**config.mk**
```make
export PLATFORM = asap7
export DESIGN_NAME = cqe_write_initiator
export DESIGN_NICKNAME = d
export VERILOG_FILES = /design/src/rtl/cqe_write_initiator.sv
export SDC_FILE = /design/constraint.sdc
export NUM_CORES = 1
export LEC_CHECK = 0
export ABC_AREA = 1
export BUFFER_PORTS_ARGS = -buffer_cell BUFx2_ASAP7_75t_R
export CORE_MARGIN = 1
export CORE_UTILIZATION = 48
export CORNER = BC
export CTS_CLUSTER_SIZE = 40
export DETAILED_ROUTE_END_ITERATION = 6
export PLACE_DENSITY = 0.9
export SLEW_MARGIN = 15
export SYNTH_ARGS = -nofsm -noshare
export SYNTH_HDL_FRONTEND = slang
export SYNTH_SLANG_ARGS = --single-unit
```
**constraint.sdc**
```tcl
# times in ps, capacitances in fF
create_clock -name clk -period 1350 [get_ports clk]
set_input_delay 202.5 -clock clk [delete_from_list [all_inputs] [get_ports clk]]
set_output_delay 202.5 -clock clk [all_outputs]
set_load 3 [all_outputs]
```
**src/rtl/cqe_write_initiator.sv**
```systemverilog
// rtl/cqe_write_initiator.sv - accepts one completion, obtains its ring offset, issues the CQE DMA write
// Three-state sequencer (IDLE -> REQ -> WR); a single completion is in flight at a time.
module cqe_write_initiator #(
  parameter int CQE_LENGTH = 32
) (
  input  logic                    clk,
  input  logic                    rst,
  input  logic                    i_cqm_init_finish,
  input  logic                    i_cpl_valid,
  output logic                    o_cpl_ready,
  input  logic [23:0]             iv_cpl_cq_index,
  input  logic [31:0]             iv_cpl_cq_size,
  input  logic [63:0]             iv_cpl_cq_base,
  input  logic [CQE_LENGTH*8-1:0] iv_cpl_cqe,
  output logic                    o_req_valid,
  output logic [23:0]             ov_req_cq_index,
  output logic [31:0]             ov_req_cq_size,
  input  logic                    i_resp_valid,
  input  logic [23:0]             iv_resp_cq_offset,
  output logic                    o_dma_wr_valid,
  input  logic                    i_dma_wr_ready,
  output logic [63:0]             ov_dma_wr_addr,
  output logic [11:0]             ov_dma_wr_len,
  output logic [CQE_LENGTH*8-1:0] ov_dma_wr_data,
  output logic [31:0]             ov_cqe_count,
  output logic                    o_busy
);

  localparam int DW = CQE_LENGTH * 8;

  typedef enum logic [1:0] {
    IDLE = 2'd0,
    REQ  = 2'd1,
    WR   = 2'd2
  } state_t;

  state_t          state_q;
  logic [23:0]     index_q;
  logic [31:0]     size_q;
  logic [63:0]     base_q;
  logic [DW-1:0]   cqe_q;
  logic [23:0]     offset_q;
  logic [31:0]     count_q;

  always_ff @(posedge clk or posedge rst) begin
    if (rst) begin
      state_q  <= IDLE;
      index_q  <= '0;
      size_q   <= '0;
      base_q   <= '0;
      cqe_q    <= '0;
      offset_q <= '0;
      count_q  <= '0;
    end else begin
      case (state_q)
        IDLE: begin
          if (i_cqm_init_finish && i_cpl_valid) begin
            index_q <= iv_cpl_cq_index;
            size_q  <= iv_cpl_cq_size;
            base_q  <= iv_cpl_cq_base;
            cqe_q   <= iv_cpl_cqe;
            state_q <= REQ;
          end
        end
        REQ: begin
          if (i_resp_valid) begin
            offset_q <= iv_resp_cq_offset;
            state_q  <= WR;
          end
        end
        WR: begin
          if (i_dma_wr_ready) begin
            count_q <= count_q + 32'd1;
            state_q <= IDLE;
          end
        end
        default: state_q <= IDLE;
      endcase
    end
  end

  // Request drops in the grant cycle so the offset manager cannot serve it twice.
  assign o_cpl_ready     = (state_q == IDLE) && i_cqm_init_finish && !rst;
  assign o_req_valid     = (state_q == REQ) && !i_resp_valid;
  assign o_dma_wr_valid  = (state_q == WR);
  assign o_busy          = (state_q != IDLE);

  assign ov_req_cq_index = index_q;
  assign ov_req_cq_size  = size_q;
  assign ov_dma_wr_addr  = base_q + {40'd0, offset_q};
  assign ov_dma_wr_len   = 12'(CQE_LENGTH);
  assign ov_dma_wr_data  = cqe_q;
  assign ov_cqe_count    = count_q;

endmodule
```
==> impl_metrics.yaml, run 1 <==
status:
  status: "complete, but fails checks"
  violations: "slew limit"
synthesis:
  synthesis.area_um2: 342.6
  synth_compound_area_share_pct: 15.87
  async_flop_share_pct: 100.0
  synth_comb_area_leader: "simple AND/OR/NAND/NOR gates"
  synth_ff_type: "DFFASRHQNx1"
  synth_cell_types: 35
  ys_warn_count: 1
  synthAdderAreaFrac_pct: 0.1362
  syn_inst: 2524
  ys_ff_latch: 434
  seq_area_frac_synth_pct: 48.03
  synthSimpleGateAreaFrac_pct: 21.45
  synth.avg_cell_area_um2: 0.1357
  synth-xor-area-share_pct: 5.435
route:
  avgRoutedWirePerCell_um: 2.467
  drtAntennaViolNets: 0
  drc: 0
  first_iter_violations: 921
  drt-vias-per-instance: 6.675
  wl_m3_um: 4245
  wl_m4_um: 1821
  top_layer_used: "M6"
  vias: 26430
  wl_m2_um: 2609
  dr.pass1.iters: 4
  wirelength_um: 9768
floorplanning:
  rows: 98
  fp.dieH_um: 28.71
  num_io_pins: 830
  die-area_um2: 824.5
  die_w_um: 28.71
  core_um2: 705.8
  start_util_pct: 48.53
global_routing:
  grt_first_pass_wirelength_um: 14130
  grt_max_degree: 127
  gr-total-overflow: 0
  grt_util_all_layers_pct: 13.78
  grt_pass1_vias: 24400
clock_tree:
  post_cts_resized: 0
  ctsHoldBuffers: 0
  numCtsBuffers: 23
  clkTransAtPathRegs_ps: 15
  clock_path_buffers: 3
  clock_latency_ps: 77
  clockRootBuffer: "BUFx8"
  cts_setup_buffers: 0
  clock-sinks: 434
  htreeDepth: 1
  tritoncts: "built"
place:
  io_buffers: 817
  dpl.hpwl_um: 8007
  place_congestion: 0.6375
sta:
  min_period_over_period_pct: 42.53
  max_freq_mhz: 1742
  hold_viol: 0
  setup_tns_ps: 0
  layout_min_cycle_time_ps: 574.1
  skew_ps: 10.07
  final-setup-viol-count: 0
  rsz0062_at_grt: "no"
  hold_ws_ps: 42.43
  tightest_slew_ps: 376.6
  slew_headroom_pct: -17.68
  slew_viol_final: 71
final_layout:
  final_util_pct: 60.99
  final_cell_mix: "820 x BUFx2, 511 x NOR2x1, 476 x INVx1, 435 x TIEHIx1, 434 x DFFASRHQNx1"
  drive_gt1_share_pct: 28.76
  antenna_cells: 0
  layout_commonest_cell: "BUFx2"
  nets: 4104
  syn_to_final_growth_pct: 25.67
setup_path:
  end_kind: "flip-flop"
  crit_fanout: 126
  critPathKind: "in -> reg"
  reg2reg_depth: 6
  rrSetupSlack_ps: 837
  startpoint_type: "primary input"
  worstPathArrival_ps: 629
  crit_required_ps: 1405
run:
  max_cap_violations: 0
pwr:
  powerDensity_nw_per_um2: 5705
  p_leak_nw: 201.9
  peakVddDrop_mv: 2.854
  p_total_mw: 2.456
min_path:
  hold_class: "reg -> reg"
  min_path_cells: 1
-- layer usage --
layer / vias to the layer above / global-route usage (%)
M1: 9570 / -
M2: 13700 / 27.30
M3: 2476 / 25.20
M4: 679 / 7.998
M5: 6 / 8.497
M6: 0 / 0
M7: - / 0
-- through the flow --
step,setup slack (ps),std cells,area [um2]
after floorplan,420.4,2968,362.0
after global placement,810.8,3917,420.5
after detailed placement,815.0,3917,420.5
after CTS,807.0,3958,430.2
after global routing,795.5,3959,430.5
final,775.9,3959,430.5
-- path summary, 6_finish.rpt --
kind / to / from
setup reg to reg: ov_dma_wr_data[58] / state_q[1]
max in group asynchronous: ov_dma_wr_data[217] / rst
setup / recovery: ov_dma_wr_data[58] / i_cqm_init_finish
hold / removal: ov_cqe_count[31] / ov_cqe_count[31]
hold reg to reg: ov_cqe_count[31] / ov_cqe_count[31]
min in group asynchronous: ov_req_cq_index[23] / rst
-- cells by family (layout without fill, tap and decap cells) --
logic type / after synthesis / after routing
AO/OA/AOI/OAI: 569 / 569
flip-flops: 434 / 434
adder cells (fa/ha/maj): 3 / 3
other: 2 / 446
AND/OR/NAND/NOR: 792 / 792
buffers and inverters: 609 / 1354
XOR/XNOR: 115 / 115
-- critical path, cell delays in order --
cell    delay [ps]
BUFx2           13
AND3x4          47
BUFx3           69
BUFx6f          48
NOR2x1          28
AO21x1          19
-- where the power goes --
group          total, mW  internal (mW)  switching [mW]
combinational       1.25          0.566           0.683
sequential         0.850          0.664           0.187
clock              0.356          0.179           0.177
total               2.46           1.41            1.05
-- flip-flops by register name, indices dropped and copies added (netlist names) --
signal and flops:
offset_q 24, ov_req_cq_size 32, ov_dma_wr_data 256, ov_req_cq_index 24, state_q 2, ov_cqe_count 32
base_q 64
-- synth_stat cells (6+ instances only) --
| master | count | share of area, % |
|---|---|---|
| AO21x1 | 411 | 10 |
| XOR2x2 | 80 | 3.7 |
| BUFx2 | 107 | 2.3 |
| BUFx3 | 14 | 0.36 |
| AND2x2 | 38 | 0.97 |
| AND4x1 | 9 | 0.27 |
| INVx1 | 477 | 6.1 |
| DFFASRHQNx1 | 434 | 48 |
| NOR3x1 | 6 | 0.28 |
| AND3x1 | 52 | 1.3 |
| XOR2x1 | 9 | 0.46 |
| XNOR2x2 | 23 | 1.1 |
| NAND2x1 | 102 | 2.6 |
| OAI21x1 | 77 | 2.6 |
| NAND3x1 | 17 | 0.80 |
| NOR2x1 | 511 | 13 |
| OA21x2 | 8 | 0.24 |
| NAND2x2 | 19 | 0.81 |
| NOR2x2 | 12 | 0.51 |
| OR4x1 | 15 | 0.45 |
| AOI21x1 | 70 | 2.4 |
-- final cells by class --
cell class                 instances  area, um2
clock buffer                      32      8.384
clock inverter                     9      1.268
fill                            3219      275.3
inverter                         481      21.17
multi-input combinational       1479      147.0
sequential                       434      164.5
tap                              246      7.173
tie                              446      19.51
timing repair buffer             832      61.45
Note: power is estimated with default switching activity, not from simulation.
==> inputs of run 2 (changes only) <==
Settings changed: CORE_UTILIZATION 48 to 50.
Clock period 1350 ps to 530 ps, I/O delays scaled along.
==> run 2 against run 1 <==
The run now ends clean. Critical path depth up 6. Clock power rose to 2.6 times the previous value. Design area up 0.39%. Largest cell class unchanged.
==> impl_metrics.yaml, run 2 (same netlist as run 1, synthesis figures left out) <==
place:
  io_buffers: 817
  place_congestion: 0.6480
  dpl.hpwl_um: 8258
clock_tree:
  cts_setup_buffers: 0
  clockRootBuffer: "BUFx8"
  clock_path_buffers: 3
  ctsHoldBuffers: 0
  clkTransAtPathRegs_ps: 15
  htreeDepth: 1
  numCtsBuffers: 23
  tritoncts: "built"
  clock-sinks: 434
  post_cts_resized: 0
  clock_latency_ps: 76
setup_path:
  startpoint_type: "flip-flop"
  rrSetupSlack_ps: 204
  critical_path_buf_inv_count: 3
  reg2reg_to: "ov_dma_wr_data[59]"
  crit_family: "simple AND/OR/NAND/NOR gates"
  end_kind: "output pin"
  cpMostUsedCell: "NAND2x2"
  crit_fanout: 5
  crit_required_ps: 451
  max_stage_delay_ps: 59
  r2r_start: "state_q[1]"
  worstPathArrival_ps: 342
  reg2reg_depth: 5
  cp_slowest_cell: "DFFASRHQNx1"
  worstPathCellList: "INVx1, FAx1, INVx1, NAND2x1, OAI21x1, NAND2x2, AOI21x1, NAND2x2, NAND2x2, NAND2x1, XOR2x1, BUFx2"
  critPathKind: "reg -> out"
floorplanning:
  num_io_pins: 830
  rows: 96
  core_um2: 677.4
  die-area_um2: 793.8
  die_w_um: 28.18
  start_util_pct: 50.57
  fp.dieH_um: 28.18
sta:
  slew_headroom_pct: 32.79
  min_period_over_period_pct: 79.49
  rsz0062_at_grt: "no"
  tightest_slew_ps: 215.1
  final-setup-viol-count: 0
  hold_viol: 0
  skew_ps: 7.869
  setup_tns_ps: 0
  slew_viol_final: 0
  max_freq_mhz: 2374
  layout_min_cycle_time_ps: 421.3
global_routing:
  use_m4_pct: 9.037
  grt_util_all_layers_pct: 14.63
  grt_max_degree: 94
  use_m3_pct: 27.43
  grt.m2_usage_pct: 28.00
  grt_pass1_vias: 24720
  busiest_layer: "M2"
  grt_first_pass_wirelength_um: 14430
  gr-total-overflow: 0
pwr:
  p_total_mw: 6.262
  peakVddDrop_mv: 5.923
  powerDensity_nw_per_um2: 14490
  p_leak_nw: 203.2
final_layout:
  antenna_cells: 0
  layout_commonest_cell: "BUFx2"
  final_cell_mix: "820 x BUFx2, 511 x NOR2x1, 476 x INVx1, 435 x TIEHIx1, 434 x DFFASRHQNx1"
  largest_reg_flops: 256
  drive_gt1_share_pct: 29.01
  nets: 4117
  fill_cells: 3089
  syn_to_final_growth_pct: 26.15
route:
  drtAntennaViolNets: 0
  dr.pass1.iters: 4
  first_iter_violations: 734
  avgRoutedWirePerCell_um: 2.499
  vias: 26460
  wirelength_um: 9915
  drt-vias-per-instance: 6.669
  drc: 0
run:
  max_cap_violations: 0
status:
  status: "completed"
min_path:
  hold_class: "in -> async"
run 2: final cells by class:
| class | instances | area (um2) | share of cell area (%) |
|---|---|---|---|
| multi-input combinational | 1479 | 147.0 | 34.02 |
| sequential | 434 | 164.5 | 38.07 |
| timing repair buffer | 845 | 62.65 | 14.50 |
| clock buffer | 32 | 8.442 | 1.953 |
| tie | 446 | 19.51 | 4.514 |
| clock inverter | 9 | 1.793 | 0.4150 |
| inverter | 481 | 21.20 | 4.905 |
| tap | 241 | 7.028 | 1.626 |
run 2: worst max path at each step:
stage          slack (ps)        start  cells after the start                 end
6_report              109    base_q[1]                     12  ov_dma_wr_addr[29]
4_1_cts               106    base_q[1]                     12  ov_dma_wr_addr[29]
3_3_place_gp          192    base_q[1]                     12  ov_dma_wr_addr[29]
5_1_grt                94  offset_q[1]                     12  ov_dma_wr_addr[29]
3_5_place_dp          190    base_q[1]                     12  ov_dma_wr_addr[29]
2_1_floorplan          10          rst                      2         o_cpl_ready
run 2: per-stage QoR:
| stage | area, um2 | hold WS, ps | std cells | util, % | worst slack [ps] |
|---|---|---|---|---|---|
| finish | 432.2 | 6.884 | 3967 | 63.79 | 108.7 |
| global route | 432.2 | 2.585 | 3967 | 63.79 | 93.73 |
| CTS | 432.2 | 2.906 | 3967 | 63.79 | 105.7 |
| detailed placement | 421.9 | 41.99 | 3926 | 62.28 | 190.1 |
| global placement | 421.9 | 42.29 | 3926 | 62.28 | 192.2 |
| floorplan | 362.0 | 40.46 | 2968 | - | 9.845 |
run 2: power by group:
group | total, mW | switching [mW] | internal [mW] | leakage (nW)
Combinational | 3.19 | 1.76 | 1.43 | 145
Sequential | 2.16 | 0.466 | 1.69 | 49.6
Clock | 0.917 | 0.453 | 0.464 | 9.15
run 2: metal layers:
metal | wire length [um] | vias to the layer above
M1 | - | 9593
M2 | 2578 | 13640
M3 | 4402 | 2514
M4 | 1874 | 689
M5 | 1034 | 16
M6 | 26 | 0
M7 | 0 | -
==> inputs of run 3 (changes only) <==
Settings changed: ABC_AREA 1 to 0, CORE_AREA from default to 1 1 27 27.2, CORE_MARGIN 1 to default, CORE_UTILIZATION 50 to default, DIE_AREA from default to 0 0 28 28.2, PLACE_DENSITY 0.9 to 0.86.
Clock period 530 ps to 395 ps, I/O delays scaled along.
==> run 3 against run 2 <==
The run now ends with setup timing unresolved. First-iteration DRC count rose by 20%. Sequential cell count stayed put. Routed wire length is 5.7% higher. Critical path depth fell by 2. Final cell count grew 2.4%. Via count increased by 9.8%. Critical endpoint is now ov_dma_wr_addr[51].
==> impl_metrics.yaml, run 3 <==
floorplanning:
  rows: 96
  fp.dieH_um: 28.20
  core_um2: 673.2
  num_io_pins: 830
  die_w_um: 28
  die-area_um2: 789.6
  start_util_pct: 46.93
setup_path:
  crit_fanout: 6
  reg2reg_depth: 8
  critPathKind: "reg -> out"
  end_kind: "output pin"
  worstPathArrival_ps: 373
  reg2reg_to: "ov_cqe_count[30]"
  startpoint_type: "flip-flop"
  r2r_start: "state_q[0]"
  crit_required_ps: 336
  rrSetupSlack_ps: 59
synthesis:
  synth_ff_type: "DFFASRHQNx1"
  synthesis.area_um2: 316.0
  synth.avg_cell_area_um2: 0.1469
  synth_most_common_cell: "DFFASRHQNx1"
  synthTopCellsByArea: "DFFASRHQNx1 52%, OA21x2 13%, AO21x1 9.0%"
  syn_inst: 2151
  async_flop_share_pct: 100.0
  netlist_top_cells_count: "434 x DFFASRHQNx1, 416 x OA21x2, 366 x INVx1, 326 x AO21x1, 150 x BUFx2"
  ys_ff_latch: 434
  ys_warn_count: 1
  synth_top_cell_by_area: "DFFASRHQNx1"
  yosysTopAreaCellShare_pct: 52.07
  seq_area_frac_synth_pct: 52.07
  synth_cell_types: 36
sta:
  rsz0062_at_grt: "yes"
  final-setup-viol-count: 43
  layout_min_cycle_time_ps: 432.2
  min_period_over_period_pct: 109.4
  timing.final.ws_setup_ps: -37.21
  hold_viol: 0
  max_freq_mhz: 2314
  tightest_slew_ps: 298.3
  slew_viol_final: 0
  skew_ps: 11.11
  slew_headroom_pct: 6.767
clock_tree:
  clockRootBuffer: "BUFx8"
  clock_latency_ps: 77
  clock_path_buffers: 3
  clock-sinks: 434
  htreeDepth: 1
  tritoncts: "built"
  numCtsBuffers: 23
  clkTransAtPathRegs_ps: 13
pwr:
  powerDensity_nw_per_um2: 20560
  p_leak_nw: 227.3
  peakVddDrop_mv: 11.13
min_path:
  hold_path_end: "base_q[63]"
  hp-start: "iv_cpl_cq_base[63]"
  hold_class: "in -> reg"
  min_path_cells: 2
global_routing:
  gr-total-overflow: 0
  grt_max_degree: 107
  grt_pass1_vias: 26610
  grt_first_pass_wirelength_um: 15230
  grt_util_all_layers_pct: 15.16
route:
  wl_m4_um: 2004
  top_layer_used: "M7"
  drt-vias-per-instance: 7.152
  wl_m2_um: 2704
  avgRoutedWirePerCell_um: 2.580
  first_iter_violations: 880
  dr.pass1.iters: 4
  drc: 0
  wl_m3_um: 5015
  drtAntennaViolNets: 0
  wirelength_um: 10480
  vias: 29060
place:
  place_congestion: 0.6328
  dpl.hpwl_um: 7112
  dp_cells: 3547
  io_buffers: 817
  place_area_um2: 396.1
status:
  status: "complete, but fails checks"
  violations: "setup timing"
run:
  max_cap_violations: 0
final_layout:
  fin_cells: 4063
  drive_gt1_share_pct: 52.64
  final_cell_mix: "1,186 x BUFx2, 435 x TIEHIx1, 434 x DFFASRHQNx1, 416 x OA21x2, 364 x INVx1"
  layout_commonest_cell: "BUFx2"
  antenna_cells: 0
  nets: 4212
  syn_to_final_growth_pct: 40.91
  largest_reg_flops: 256
  fin_area_um2: 445.2
run 3: changes by cell type in the layout (fill, tap and decap cells not counted), sizes merged, moves of 66 or more:
cell	change
NOR2	-510
BUF	+491
INV	-111
AOI21	-66
OAI21	-67
AO21	-85
OA21	+408
run 3: timing repair:
item                                    4_1_cts  5_1_grt
setup buffers                                46       14
resized for setup                            81       22
endpoints found under the setup margin       41       45
hold endpoints to repair                    399        1
pin swaps                                    61       35
hold buffers                                413        1
run 3: area by class of cell:
| class | count | area [um2] |
|---|---|---|
| Sequential cell | 434 | 164.5 |
| Clock buffer | 33 | 8.661 |
| Clock inverter | 9 | 1.079 |
| Multi-Input combinational cell | 1198 | 124.8 |
| Tap cell | 241 | 7.028 |
| Inverter | 367 | 16.18 |
| Timing Repair Buffer | 1335 | 103.4 |
| Tie cell | 446 | 19.51 |
| Fill cell | 2484 | 228.0 |
run 3: logic make-up after synthesis:
logic type | after synthesis | share of synthesized area (%)
buffers and inverters | 517 | 8.546
and+or+nand+nor | 275 | 8.061
AOI/OAI and AO/OA | 789 | 24.65
DFF | 434 | 52.07
other | 2 | 0.02769
adders and majority gates | 20 | 0.8536
xor gates and xnor gates | 114 | 5.791
run 3: worst max-delay path by stage:
stage | startpoint | endpoint | slack [ps] | cells past startpoint
2_1_floorplan | base_q[0] | ov_dma_wr_addr[56] | 44 | 10
3_3_place_gp | offset_q[1] | ov_dma_wr_addr[56] | 16 | 11
3_5_place_dp | offset_q[1] | ov_dma_wr_addr[56] | 14 | 11
4_1_cts | offset_q[5] | ov_dma_wr_addr[55] | -41 | 9
5_1_grt | offset_q[1] | ov_dma_wr_addr[55] | -45 | 10
6_report | offset_q[1] | ov_dma_wr_addr[51] | -37 | 10
run 3: critical path, cell delays in order (launching register included):
cell	delay, ps
DFFASRHQNx1	46
BUFx3	19
OA211x2	27
OR4x1	30
OA211x2	27
OA211x2	26
OA31x2	20
OA21x2	24
OR5x1	37
XOR2x2	27
BUFx6f	13
run 3: layer usage:
metal / up-vias / track usage [%]
M1: 9848 / -
M2: 15050 / 30.25
M3: 3450 / 30.91
M4: 690 / 7.780
M5: 16 / 5.740
M6: 8 / 0.2175
M7: - / 0.05650
run 3: report_power, final:
| group | internal, mW | leakage [nW] | total (mW) | switching, mW |
|---|---|---|---|---|
| clock network | 0.631 | 9.19 | 1.23 | 0.603 |
| registers | 2.42 | 53.3 | 2.80 | 0.374 |
| logic | 2.70 | 165 | 5.12 | 2.42 |
| total | 5.75 | 227 | 9.15 | 3.40 |
run 3: stage by stage:
stage / setup WS, ps / power [mW] / hold slack [ps] / setup TNS (ps) / util [%]
final: -37.21 / 9.152 / 4.239 / -1042 / 66.13
after CTS: -41.07 / 8.909 / 0.07171 / -1005 / 65.76
after global placement: 15.60 / 7.310 / 46.64 / 0 / 58.83
after global routing: -44.73 / 9.347 / 0.1459 / -1394 / 66.13
after detailed placement: 13.70 / 7.350 / 46.28 / 0 / 58.83
after floorplan: 43.55 / 6.170 / 49.28 / 0 / -
